### config.mk
export PLATFORM = asap7
export DESIGN_NAME = spi_vec_regs_flat
export DESIGN_NICKNAME = d
export VERILOG_FILES = /design/src/rtl/spi_vec_regs_if.sv /design/src/rtl/spi_vec_regs.sv /design/src/flat_wrapper.sv
export SDC_FILE = /design/constraint.sdc
export NUM_CORES = 1
export LEC_CHECK = 0
export BUFFER_PORTS_ARGS = -buffer_cell BUFx4_ASAP7_75t_R
export CAP_MARGIN = 0
export CORE_ASPECT_RATIO = 0.6
export CORE_MARGIN = 1
export CORE_UTILIZATION = 33
export CORNER = WC
export DETAILED_ROUTE_END_ITERATION = 10
export PLACE_DENSITY_LB_ADDON = 0.12
export SETUP_SLACK_MARGIN = 30.0
export SLEW_MARGIN = 20
export SYNTH_ARGS = -nofsm -noshare
export SYNTH_HDL_FRONTEND = slang
export SYNTH_SLANG_ARGS = --single-unit
### constraint.sdc
# times in ps, capacitances in fF
create_clock -name clk -period 2670 [get_ports clk]
set_input_delay 534 -clock clk [delete_from_list [all_inputs] [get_ports clk]]
set_output_delay 534 -clock clk [all_outputs]
set_load 10 [all_outputs]
### src/rtl/spi_vec_regs_if.sv
// Bus bundle for spi_vec_regs: raw SPI pins, the frame-sync strobe and the
// live register / status outputs. Master side drives SPI and strobe.
interface spi_vec_regs_if #(
    parameter int NREGS = 6,
    parameter int DW    = 18
);
    logic                  i_sclk;
    logic                  i_ss_n;
    logic                  i_mosi;
    logic                  load_if_ready;
    logic [NREGS*DW-1:0]   o_regs;
    logic                  o_pending;
    logic                  o_loaded;
    logic                  o_frame_err;

    modport master (
        output i_sclk, i_ss_n, i_mosi, load_if_ready,
        input  o_regs, o_pending, o_loaded, o_frame_err
    );

    modport slave (
        input  i_sclk, i_ss_n, i_mosi, load_if_ready,
        output o_regs, o_pending, o_loaded, o_frame_err
    );
endinterface

### src/rtl/spi_vec_regs.sv
// SPI-loaded, double-buffered vector register bank. Frames write a
// contiguous run of registers into staging; dirty entries are copied to the
// live outputs only after the frame closes and either the frame-sync strobe
// or the frame's immediate-apply flag allows it.
module spi_vec_regs #(
    parameter int                  NREGS        = 6,
    parameter int                  DW           = 18,
    parameter logic [NREGS*DW-1:0] RESET_VALUES = {18'h00300, 18'h00300, 18'h00000,
                                                   18'h00200, 18'h3FF00, 18'h00000}
) (
    input  logic           clk,
    input  logic           reset,
    spi_vec_regs_if.slave  bus
);
    localparam int              IW        = (NREGS > 1) ? $clog2(NREGS) : 1;
    localparam int              CW        = $clog2(DW);
    localparam logic [7:0]      NREGS8    = 8'(NREGS);
    localparam logic [CW-1:0]   LAST_HDR  = CW'(7);
    localparam logic [CW-1:0]   LAST_WORD = CW'(DW - 1);

    typedef enum logic [1:0] {IDLE, HDR, DATA} state_t;

    logic [2:0]          sclk_sync_q, sclk_sync_d;
    logic [2:0]          ss_sync_q,   ss_sync_d;
    logic [1:0]          mosi_sync_q, mosi_sync_d;
    state_t              state_q,     state_d;
    logic [CW-1:0]       bit_cnt_q,   bit_cnt_d;
    logic [DW-1:0]       shift_q,     shift_d;
    logic [7:0]          idx_q,       idx_d;
    logic                imm_q,       imm_d;
    logic [NREGS*DW-1:0] stg_q,       stg_d;
    logic [NREGS*DW-1:0] live_q,      live_d;
    logic [NREGS-1:0]    dirty_q,     dirty_d;
    logic                pending_q,   pending_d;
    logic                apply_now_q, apply_now_d;
    logic                loaded_q,    loaded_d;
    logic                frame_err_q, frame_err_d;

    logic                sclk_rise, ss_fall, ss_rise, frame_active, mosi_s;
    logic [IW-1:0]       wr_idx;

    // Edge detects use the two oldest synchroniser taps. Frame-active uses
    // the oldest ss_n tap so the commit cycle itself still counts as inside
    // the frame, which keeps apply off until commit has landed.
    assign sclk_rise    = sclk_sync_q[1] & ~sclk_sync_q[2];
    assign ss_fall      = ss_sync_q[2] & ~ss_sync_q[1];
    assign ss_rise      = ~ss_sync_q[2] & ss_sync_q[1];
    assign frame_active = ~ss_sync_q[2];
    assign mosi_s       = mosi_sync_q[1];
    assign wr_idx       = idx_q[IW-1:0];

    assign bus.o_regs      = live_q;
    assign bus.o_pending   = pending_q;
    assign bus.o_loaded    = loaded_q;
    assign bus.o_frame_err = frame_err_q;

    // Next-state: synchronisers, header/word FSM, staging writes, commit, apply.
    always_comb begin
        sclk_sync_d = {sclk_sync_q[1:0], bus.i_sclk};
        ss_sync_d   = {ss_sync_q[1:0], bus.i_ss_n};
        mosi_sync_d = {mosi_sync_q[0], bus.i_mosi};
        state_d     = state_q;
        bit_cnt_d   = bit_cnt_q;
        shift_d     = shift_q;
        idx_d       = idx_q;
        imm_d       = imm_q;
        stg_d       = stg_q;
        live_d      = live_q;
        dirty_d     = dirty_q;
        pending_d   = pending_q;
        apply_now_d = apply_now_q;
        loaded_d    = 1'b0;
        frame_err_d = frame_err_q;

        if (ss_fall) begin
            // New frame: staging and dirty bits survive so frames can merge.
            state_d     = HDR;
            bit_cnt_d   = '0;
            idx_d       = '0;
            imm_d       = 1'b0;
            frame_err_d = 1'b0;
        end else if (ss_rise) begin
            // Commit: any leftover bits are a truncated header/word.
            state_d   = IDLE;
            bit_cnt_d = '0;
            if (state_q != IDLE && bit_cnt_q != '0)
                frame_err_d = 1'b1;
            if (|dirty_q) begin
                pending_d = 1'b1;
                if (imm_q)
                    apply_now_d = 1'b1;
            end
        end else if (frame_active && sclk_rise && state_q != IDLE) begin
            shift_d = {shift_q[DW-2:0], mosi_s};
            case (state_q)
                HDR: begin
                    if (bit_cnt_q == LAST_HDR) begin
                        imm_d     = shift_d[7];
                        idx_d     = {1'b0, shift_d[6:0]};
                        bit_cnt_d = '0;
                        state_d   = DATA;
                    end else begin
                        bit_cnt_d = bit_cnt_q + 1'b1;
                    end
                end
                DATA: begin
                    if (bit_cnt_q == LAST_WORD) begin
                        bit_cnt_d = '0;
                        // Past the last register: drop the word, no wrap.
                        if (idx_q < NREGS8) begin
                            stg_d[(NREGS-1-int'(wr_idx))*DW +: DW] = shift_d;
                            dirty_d[wr_idx] = 1'b1;
                            idx_d = idx_q + 8'd1;
                        end else begin
                            frame_err_d = 1'b1;
                        end
                    end else begin
                        bit_cnt_d = bit_cnt_q + 1'b1;
                    end
                end
                default: state_d = IDLE;
            endcase
        end

        // Apply is exclusive with any staging write because it needs the
        // frame closed; it uses pre-commit pending in a commit cycle.
        if (pending_q && !frame_active && (bus.load_if_ready || apply_now_q)) begin
            for (int i = 0; i < NREGS; i++)
                if (dirty_q[i])
                    live_d[(NREGS-1-i)*DW +: DW] = stg_q[(NREGS-1-i)*DW +: DW];
            dirty_d     = '0;
            pending_d   = 1'b0;
            apply_now_d = 1'b0;
            loaded_d    = 1'b1;
        end
    end

    // State register with asynchronous reset to the documented idle values.
    always_ff @(posedge clk or posedge reset) begin
        if (reset) begin
            sclk_sync_q <= '0;
            ss_sync_q   <= '1;
            mosi_sync_q <= '0;
            state_q     <= IDLE;
            bit_cnt_q   <= '0;
            shift_q     <= '0;
            idx_q       <= '0;
            imm_q       <= 1'b0;
            stg_q       <= RESET_VALUES;
            live_q      <= RESET_VALUES;
            dirty_q     <= '0;
            pending_q   <= 1'b0;
            apply_now_q <= 1'b0;
            loaded_q    <= 1'b0;
            frame_err_q <= 1'b0;
        end else begin
            sclk_sync_q <= sclk_sync_d;
            ss_sync_q   <= ss_sync_d;
            mosi_sync_q <= mosi_sync_d;
            state_q     <= state_d;
            bit_cnt_q   <= bit_cnt_d;
            shift_q     <= shift_d;
            idx_q       <= idx_d;
            imm_q       <= imm_d;
            stg_q       <= stg_d;
            live_q      <= live_d;
            dirty_q     <= dirty_d;
            pending_q   <= pending_d;
            apply_now_q <= apply_now_d;
            loaded_q    <= loaded_d;
            frame_err_q <= frame_err_d;
        end
    end
endmodule

### src/flat_wrapper.sv
// flat-port wrapper written by rule: the top's interface ports become plain ports
module spi_vec_regs_flat 
#(
    parameter int                  NREGS        = 6,
    parameter int                  DW           = 18,
    parameter logic [NREGS*DW-1:0] RESET_VALUES = {18'h00300, 18'h00300, 18'h00000,
                                                   18'h00200, 18'h3FF00, 18'h00000}
)
  (clk, reset, bus_i_sclk, bus_i_ss_n, bus_i_mosi, bus_load_if_ready, bus_o_regs, bus_o_pending, bus_o_loaded, bus_o_frame_err);
  spi_vec_regs_if #(.NREGS(NREGS), .DW(DW)) bus_i ();
  input  logic clk;
  input  logic reset;
  input wire logic [$bits(bus_i.i_sclk)-1:0] bus_i_sclk;
  input wire logic [$bits(bus_i.i_ss_n)-1:0] bus_i_ss_n;
  input wire logic [$bits(bus_i.i_mosi)-1:0] bus_i_mosi;
  input wire logic [$bits(bus_i.load_if_ready)-1:0] bus_load_if_ready;
  output wire logic [$bits(bus_i.o_regs)-1:0] bus_o_regs;
  output wire logic [$bits(bus_i.o_pending)-1:0] bus_o_pending;
  output wire logic [$bits(bus_i.o_loaded)-1:0] bus_o_loaded;
  output wire logic [$bits(bus_i.o_frame_err)-1:0] bus_o_frame_err;
  assign bus_i.i_sclk = bus_i_sclk;
  assign bus_i.i_ss_n = bus_i_ss_n;
  assign bus_i.i_mosi = bus_i_mosi;
  assign bus_i.load_if_ready = bus_load_if_ready;
  assign bus_o_regs = bus_i.o_regs;
  assign bus_o_pending = bus_i.o_pending;
  assign bus_o_loaded = bus_i.o_loaded;
  assign bus_o_frame_err = bus_i.o_frame_err;
  spi_vec_regs #(.NREGS(NREGS), .DW(DW), .RESET_VALUES(RESET_VALUES)) u_core (.clk(clk), .reset(reset), .bus(bus_i));
endmodule
==> results.toml, run 1 <==
[status]
outcome = "completed"

[route]
first_pass_iters = 4
drc = 0
num_vias = 12500
dr_wl_m4_um = 355
drtAntennaViolNets = 0
wl_m2_um = 2110
wl_m3_um = 1800
wl_per_cell_um = 2.50
drt_iter0_drc = 290
drt_wl_total_um = 4360
vias_per_cell = 7.18

[cts]
htreeDepth = 1
cts_resized = 0
path_clk_slew_ps = 19
cts_setup_buffers = 0
cts_buffer_depth = 3
numCtsBuffers = 17
clock-root-buffer = "BUFx8"
cts_sinks = 267
tritoncts = "done"
cts_hold_buf = 0
clk_latency_ps = 122

[hold_path]
min_path_cells = 1
hold_class = "reg -> reg"

[sta]
fmax_mhz = 1180
fin_crit_sh = 0.316
period_needed_ps = 845
tightest_slew_ps = 239
hold_viol = 0
maxSlewHeadroom = 0.252
slew_viol_final = 0
setup_ws_ps = 1825
finalSetupViolations = 0
fin_skew_ps = 11.1
grt_setup_unrepaired = "false"
setup_tns_ps = 0

[floorplanning]
core.rowCount = 67
core_area_um2 = 553
die-height_um = 20.4
start_util = 0.335
ioPinCount = 117
die_w_um = 32.6
die_area_um2 = 664

[grt]
grt_use_total = 0.0775
grt_max_degree = 49
gr-total-overflow = 0
first_global_vias = 10700
grt_pass1_wl_um = 6460

[synth]
ys_top_cells_by_area = "DFFASRHQNx1, OA21x2, NAND2x1"
synth_ff_type = "DFFASRHQNx1"
async_flop_share = 1.00
ys_types = 38
yosysMostFrequentCell = "DFFASRHQNx1"
synth_seq_cells = 267
synth_top_area_frac = 0.546
synth.avg_cell_area_um2 = 0.153
seq_area_frac_synth = 0.546
synth_top_area_cell = "DFFASRHQNx1"
syn_area_um2 = 185
yosys_warnings = 1
synth_cells = 1215
synthTopCellsByCount = "DFFASRHQNx1, OA21x2, NAND2x1"

[placed_design]
detailed_place_hpwl_um = 3080
io_buffers = 116
gp_congestion = 0.566
pre_cts_ws_ps = 1687

[critical_path]
crit_type = "in -> async"
ff2ff_setup_slack_ps = 1900
arrival_ps = 930
cp.required_ps = 2756
start_kind = "input port"
end_kind = "async pin"
ff2ff_path_depth = 7
worstPathMaxFanout = 48

[finish]
fin_util = 0.391
nets = 1572
syn_to_final_growth_pct = 16.7
nFillCells = 2822
seq_area_um2 = 101
drive_above_1_share = 0.287
multiInputGateArea_um2 = 70.9
diodes = 0

[power]
p_leak_nw = 2470
powerDensity_nw_per_um2 = 782
power.total_w = 0.000169
peakVddDrop_mv = 0.368

[job]
drv_cap = 0
worst max-delay path, cell delays in order:
cell   delay (ps)
BUFx4          37
INVx4          58
BUFx5         124
BUFx3         128
per-stage QoR:
stage | cell area (um^2) | hold slack [ps] | instances
6_report | 216 | 67.1 | 1742
5_1_grt | 216 | 70.2 | 1742
4_1_cts | 216 | 68.3 | 1740
3_5_place_dp | 209 | 69.6 | 1713
3_3_place_gp | 209 | 68.1 | 1713
2_1_floorplan | 197 | 67.2 | 1481
cells by family (layout without fill, tap and decap cells):
group / after synthesis / in the layout / share of synthesized area
AND/OR/NAND/NOR: 357 / 357 / 0.180
other: 1 / 267 / 0.000236
buffers and inverters: 235 / 328 / 0.0719
AO/OA/AOI/OAI: 345 / 345 / 0.194
XOR/XNOR: 10 / 10 / 0.00865
flip-flops: 267 / 267 / 0.546
where the power goes:
group | switching [W] | internal [W] | total (W)
logic | 0.0000162 | 0.00000839 | 0.0000263
clock network | 0.0000334 | 0.0000385 | 0.0000720
registers | 0.00000335 | 0.0000670 | 0.0000710
per-layer routing:
| layer | track usage | part of all wire | up-vias |
|---|---|---|---|
| M6 | 0 | 0 | 0 |
| M2 | 0.222 | 0.48 | 7340 |
| M5 | 0.0101 | 0.022 | 0 |
| M3 | 0.130 | 0.41 | 654 |
| M4 | 0.0201 | 0.081 | 116 |
| M7 | 0 | 0 | - |
| M1 | - | - | 4398 |
sequential cells by signal (all words and copies together), names as in the netlist:
signal	cells
u_core.apply_now_q	1
u_core.bit_cnt_q	5
u_core.bus.o_frame_err	1
u_core.bus.o_loaded	1
u_core.bus.o_pending	1
u_core.bus.o_regs	108
u_core.dirty_q	6
u_core.idx_q	8
u_core.imm_q	1
u_core.mosi_sync_q	2
u_core.sclk_sync_q	3
u_core.shift_q	17
u_core.ss_sync_q	3
u_core.state_q	2
u_core.stg_q	108
layout by cell type, fill, tap and decap left out, types with 18 or more instances in the layout:
master and count:
INVx1 161, OR3x1 32, NAND2x1 185, AND2x2 27
AOI21x1 21, AND4x1 22, OR2x2 18, TIEHIx1 267
AO32x1 22, DFFASRHQNx1 267, AO21x1 58, BUFx4 116
NOR2x1 39, OA21x2 200
path summary, 6_finish.rpt:
kind                                            startpoint                                 to
min reg2reg                u_core.mosi_sync_q[0]$_DFF_PP0_    u_core.mosi_sync_q[1]$_DFF_PP0_
max                                                  reset  u_core.bus.o_regs[98]$_DFFE_PP1P_
min                        u_core.mosi_sync_q[0]$_DFF_PP0_    u_core.mosi_sync_q[1]$_DFF_PP0_
max reg2reg                    u_core.idx_q[2]$_DFFE_PP0P_       u_core.stg_q[16]$_DFFE_PP0P_
min in group asynchronous                            reset   u_core.bus.o_regs[5]$_DFFE_PP0P_
max in group clk                         bus_load_if_ready  u_core.bus.o_regs[72]$_DFFE_PP0P_
area by class of cell:
cell class / count / area share
Clock buffer: 24 / 0.0286
Clock inverter: 3 / 0.00256
Inverter: 165 / 0.0338
Multi-Input combinational cell: 712 / 0.328
Sequential cell: 267 / 0.468
Tap cell: 168 / 0.0226
Tie cell: 267 / 0.0540
Timing Repair Buffer: 136 / 0.0631
(Power assumes the default switching activity.)
==> run 2: changes to the inputs <==
- ABC_AREA: default -> 1
- clock period: 2670 -> 820 ps (I/O delays scaled with it)
==> run 2 against run 1 <==
Compared with the run above:
- worst setup slack worse by 1700 ps
- critical path type is now reg -> reg
- power rose to 2.7 times the previous value
- count of clock-buffer cells in the layout down 1
- clock skew up 1.7 ps
- critical path depth up 5
- sequential power up 150%
- global-route usage down 0.17 points
- synthesized cell count up 14%
- final area up 6.5%
- synthesized area up 6.8%
- clock power rose to 3.2 times the previous value
- sequential share of layout area down 2.8 points
==> results.toml, run 2 <==
[sta]
setup_tns_ps = 0
finalSetupViolations = 0
whs_ps = 52.8
fin_skew_ps = 12.9
fmax_mhz = 1480
fin_crit_sh = 0.821
maxSlewHeadroom = 0.352
slew_viol_final = 0
hold_viol = 0
period_needed_ps = 674
tightest_slew_ps = 207
grt_setup_unrepaired = "false"

[critical_path]
worstPathMaxFanout = 17
max_stage_delay_ps = 126
start_kind = "flop"
crit_family = "simple AND/OR/NAND/NOR gates"
crit_slowest_cell = "DFFASRHQNx1"
end_kind = "flop"
crit_type = "reg -> reg"
crit_top_cell = "NOR2x2"
cp.required_ps = 926
arrival_ps = 780
crit_buf_inv = 3
worstPathCellList = "INVx2 -> NOR2x2 -> INVx3 -> NOR2x2 -> NAND3x2 -> NOR2x2 -> BUFx2 -> NAND2x1 -> OAI21x1"

[route]
drtAntennaViolNets = 0
drc = 0
first_pass_iters = 4
vias_per_cell = 6.70
num_vias = 12900
drt_iter0_drc = 373
drt_wl_total_um = 4410
wl_per_cell_um = 2.29

[finish]
nets = 1753
layout_common_cells = "DFFASRHQNx1, TIEHIx1, INVx1"
nFillCells = 3028
diodes = 0
drive_above_1_share = 0.136
syn_to_final_growth_pct = 16.3

[power]
powerDensity_nw_per_um2 = 1970
peakVddDrop_mv = 1.25
p_leak_nw = 2580
power.total_w = 0.000455

[synth]
ys_types = 36
syn_area_um2 = 198
synth_ff_type = "DFFASRHQNx1"
synth.avg_cell_area_um2 = 0.144
synth_top_area_frac = 0.511
synthTopCellsByCount = "DFFASRHQNx1, INVx1, NOR2x1"
seq_area_frac_synth = 0.511
ys_top_cells_by_area = "DFFASRHQNx1, OAI21x1, NOR2x1"
yosys_warnings = 1
yosysMostFrequentCell = "DFFASRHQNx1"
async_flop_share = 1.00
synth_seq_cells = 267
synth_top_area_cell = "DFFASRHQNx1"
synth_cells = 1380

[cts]
tritoncts = "done"
cts_setup_buffers = 0
clk_latency_ps = 124
cts_buffer_depth = 3
numCtsBuffers = 16
cts_resized = 0
cts_sinks = 267
cts_hold_buf = 0
clock-root-buffer = "BUFx8"
path_clk_slew_ps = 23
htreeDepth = 1

[hold_path]
hold_class = "in -> reg"

[grt]
first_global_vias = 11500
grt_pass1_wl_um = 6750
gr-total-overflow = 0
grt_max_degree = 84
grt_use_total = 0.0758

[placed_design]
detailed_place_hpwl_um = 3240
io_buffers = 116
gp_congestion = 0.550

[job]
drv_cap = 0

[floorplanning]
die_w_um = 33.6
ioPinCount = 117
core.rowCount = 69
core_area_um2 = 589
die_area_um2 = 705
die-height_um = 21.0
start_util = 0.337

[status]
outcome = "completed"
[run 2: metal layers]
| metal | track usage | vias to the layer above | wire length, um |
|---|---|---|---|
| M6 | 0 | 0 | 0 |
| M2 | 0.214 | 7512 | 2110 |
| M1 | - | 4806 | - |
| M4 | 0.0158 | 96 | 280 |
| M7 | 0 | - | 0 |
| M3 | 0.133 | 516 | 1930 |
| M5 | 0.0108 | 0 | 95 |
[run 2: worst paths after layout]
| check | start | end | slack [ps] | cells after the start |
|---|---|---|---|---|
| worst max-delay path | u_core.state_q[0]$_DFFE_PP0P_ | u_core.stg_q[76]$_DFFE_PP0P_ | 146 | 9 |
| worst min-delay path | bus_i_ss_n | u_core.ss_sync_q[0]$_DFF_PP1_ | 53 | 1 |
| worst max register to register | u_core.state_q[0]$_DFFE_PP0P_ | u_core.stg_q[76]$_DFFE_PP0P_ | 146 | 9 |
| worst min register to register | u_core.ss_sync_q[0]$_DFF_PP1_ | u_core.ss_sync_q[1]$_DFF_PP1_ | 67 | 1 |
| max in group asynchronous | reset | u_core.ss_sync_q[0]$_DFF_PP1_ | 476 | 3 |
| min in group asynchronous | reset | u_core.bus.o_regs[88]$_DFFE_PP0P_ | 70 | 2 |
[run 2: power by group]
group,internal [W],switching (W)
Clock,0.000121,0.000106
Sequential,0.000171,0.00000460
Combinational,0.0000120,0.0000380
[run 2: logic make-up after synthesis]
group | Yosys count | synth area share
AND/OR/NAND/NOR | 416 | 0.193
AO/OA/AOI/OAI | 403 | 0.212
buffers and inverters | 290 | 0.0813
flip-flops | 267 | 0.511
XOR/XNOR | 3 | 0.00243
other | 1 | 0.000221
[run 2: final cells by class]
class | instances | area, um^2 | area share
tie cells | 267 | 11.7 | 0.0507
repair buffers | 150 | 15.3 | 0.0665
clock buffers | 23 | 5.99 | 0.0260
inverters | 223 | 10.1 | 0.0439
flip-flops and latches | 267 | 101 | 0.439
multi-input cells | 822 | 80.7 | 0.350
clock inverters | 4 | 0.350 | 0.00152
well taps | 173 | 5.04 | 0.0219
[run 2: through the flow]
step	worst slack, ps	cell area [um^2]	std cells	util
2_1_floorplan	83.6	210	1646	-
3_3_place_gp	161	223	1899	0.379
3_5_place_dp	151	223	1899	0.379
4_1_cts	142	230	1926	0.390
5_1_grt	110	230	1929	0.391
6_report	146	230	1929	0.391
==> run 3: changes to the inputs <==
- clock period: 820 -> 600 ps (I/O delays scaled with it)
==> run 3 against run 2 <==
Compared with the run above:
- wire length is essentially flat
- worst setup slack lost 86 ps
- combinational power grew 37%
- largest power group unchanged
- fmax grew 25%
- die area is the same
- global-route usage is essentially flat
- largest cell class unchanged
- clock power grew 38%
- critical path depth shrank 2
- cell count grew 0.93%
- final area grew 0.59%
- via count grew 1.2%
==> results.toml, run 3 (synthesis gave the netlist of run 2 again) <==
[sta]
setup_tns_ps = 0
fin_crit_sh = 0.899
fin_skew_ps = 12.3
grt_setup_unrepaired = "false"
setup_ws_ps = 60.3
tightest_slew_ps = 247
maxSlewHeadroom = 0.227
hold_viol = 0
slew_viol_final = 0
period_needed_ps = 540
finalSetupViolations = 0
fmax_mhz = 1850

[finish]
nets = 1770
diodes = 0
drive_above_1_share = 0.144
syn_to_final_growth_pct = 17.0
layout_common_cells = "DFFASRHQNx1, TIEHIx1, INVx1"

[placed_design]
io_buffers = 116
gp_congestion = 0.558
pre_cts_ws_ps = 52.8
detailed_place_hpwl_um = 3300

[floorplanning]
die_area_um2 = 705
core_area_um2 = 589
start_util = 0.337
die-height_um = 21.0
die_w_um = 33.6
ioPinCount = 117
core.rowCount = 69

[cts]
cts_hold_buf = 0
path_clk_slew_ps = 22
numCtsBuffers = 17
clock-root-buffer = "BUFx8"
cts_setup_buffers = 0
cts_buffer_depth = 3
htreeDepth = 1
cts_sinks = 267
tritoncts = "done"
cts_resized = 0
clk_latency_ps = 124

[critical_path]
crit_slowest_cell = "DFFASRHQNx1"
r2r-end = "u_core.stg_q[39]$_DFFE_PP0P_"
cp.required_ps = 683
crit_path_end = "u_core.stg_q[39]$_DFFE_PP0P_"
crit_top_cell = "NAND2x1"
crit_type = "reg -> reg"
ff2ff_setup_slack_ps = 60
worstPathMaxFanout = 15
arrival_ps = 623
r2r-start = "u_core.state_q[1]$_DFFE_PP0P_"
end_kind = "flop"
startpoint = "u_core.state_q[1]$_DFFE_PP0P_"
max_stage_delay_ps = 128
ff2ff_path_depth = 7
start_kind = "flop"
worstPathCellList = "NAND2x1 -> AND4x2 -> NAND3x2 -> NOR2x2 -> BUFx3 -> NAND2x1 -> OAI21x1"

[job]
drv_cap = 0

[power]
power.total_w = 0.000626
powerDensity_nw_per_um2 = 2700
p_leak_nw = 2620
peakVddDrop_mv = 1.60

[status]
outcome = "completed"

[route]
drtAntennaViolNets = 0
num_vias = 13100
dr_wl_m4_um = 276
vias_per_cell = 6.72
drt_wl_total_um = 4410
drt_iter0_drc = 335
first_pass_iters = 4
drc = 0
wl_per_cell_um = 2.27
wl_m3_um = 1920
wl_m2_um = 2110

[grt]
first_global_vias = 11700
grt_use_total = 0.0753
gr-total-overflow = 0
grt_max_degree = 65
grt_pass1_wl_um = 6730

[hold_path]
hold_class = "in -> reg"
[run 3: stage by stage]
| stage | std cells | area, um^2 | util | hold WS (ps) |
|---|---|---|---|---|
| detailed placement | 1918 | 225 | 0.382 | 68.3 |
| global route | 1947 | 232 | 0.394 | 0.438 |
| finish | 1947 | 232 | 0.394 | 9.22 |
| floorplan | 1646 | 210 | - | 67.2 |
| CTS | 1947 | 232 | 0.394 | 3.19 |
| global placement | 1918 | 225 | 0.382 | 67.4 |
[run 3: layer usage]
| layer | GRT usage | vias to the layer above | share of wire |
|---|---|---|---|
| M1 | - | 4841 | - |
| M2 | 0.211 | 7640 | 0.48 |
| M3 | 0.134 | 503 | 0.43 |
| M4 | 0.0153 | 101 | 0.063 |
| M5 | 0.0115 | 0 | 0.023 |
| M6 | 0 | 0 | 0 |
| M7 | 0 | - | 0 |
[run 3: worst min path at each step]
| stage | from | endpoint | slack (ps) | depth (start not counted) |
|---|---|---|---|---|
| floorplan | u_core.mosi_sync_q[0]$_DFF_PP0_ | u_core.mosi_sync_q[1]$_DFF_PP0_ | 67 | 1 |
| global placement | u_core.ss_sync_q[0]$_DFF_PP1_ | u_core.ss_sync_q[1]$_DFF_PP1_ | 67 | 1 |
| detailed placement | u_core.ss_sync_q[0]$_DFF_PP1_ | u_core.ss_sync_q[1]$_DFF_PP1_ | 68 | 1 |
| CTS | bus_i_sclk | u_core.sclk_sync_q[0]$_DFF_PP0_ | 3 | 1 |
| global route | bus_i_sclk | u_core.sclk_sync_q[0]$_DFF_PP0_ | 0.4 | 1 |
| finish | bus_i_sclk | u_core.sclk_sync_q[0]$_DFF_PP0_ | 9 | 1 |
[run 3: critical path: cells and delay by family (launching register included)]
family / cells / cell delay, ps
flops: 1 / 128
simple gates: 5 / 270
buf+inv: 1 / 75
compound gates: 1 / 16
[run 3: power breakdown]
group | internal [W] | switching [W] | leakage (nW) | total, W
Sequential | 0.000234 | 0.00000574 | 486 | 0.000240
Clock | 0.000167 | 0.000147 | 136 | 0.000314
Combinational | 0.0000171 | 0.0000522 | 2000 | 0.0000713
[run 3: layout make-up]
class | count | area [um^2]
inverters | 223 | 10.1
clock buffers | 25 | 6.09
multi-input cells | 822 | 80.7
flip-flops and latches | 267 | 101
clock inverters | 4 | 0.583
well taps | 173 | 5.04
tie cells | 267 | 11.7
repair buffers | 166 | 16.3
fillers | 3008 | 357
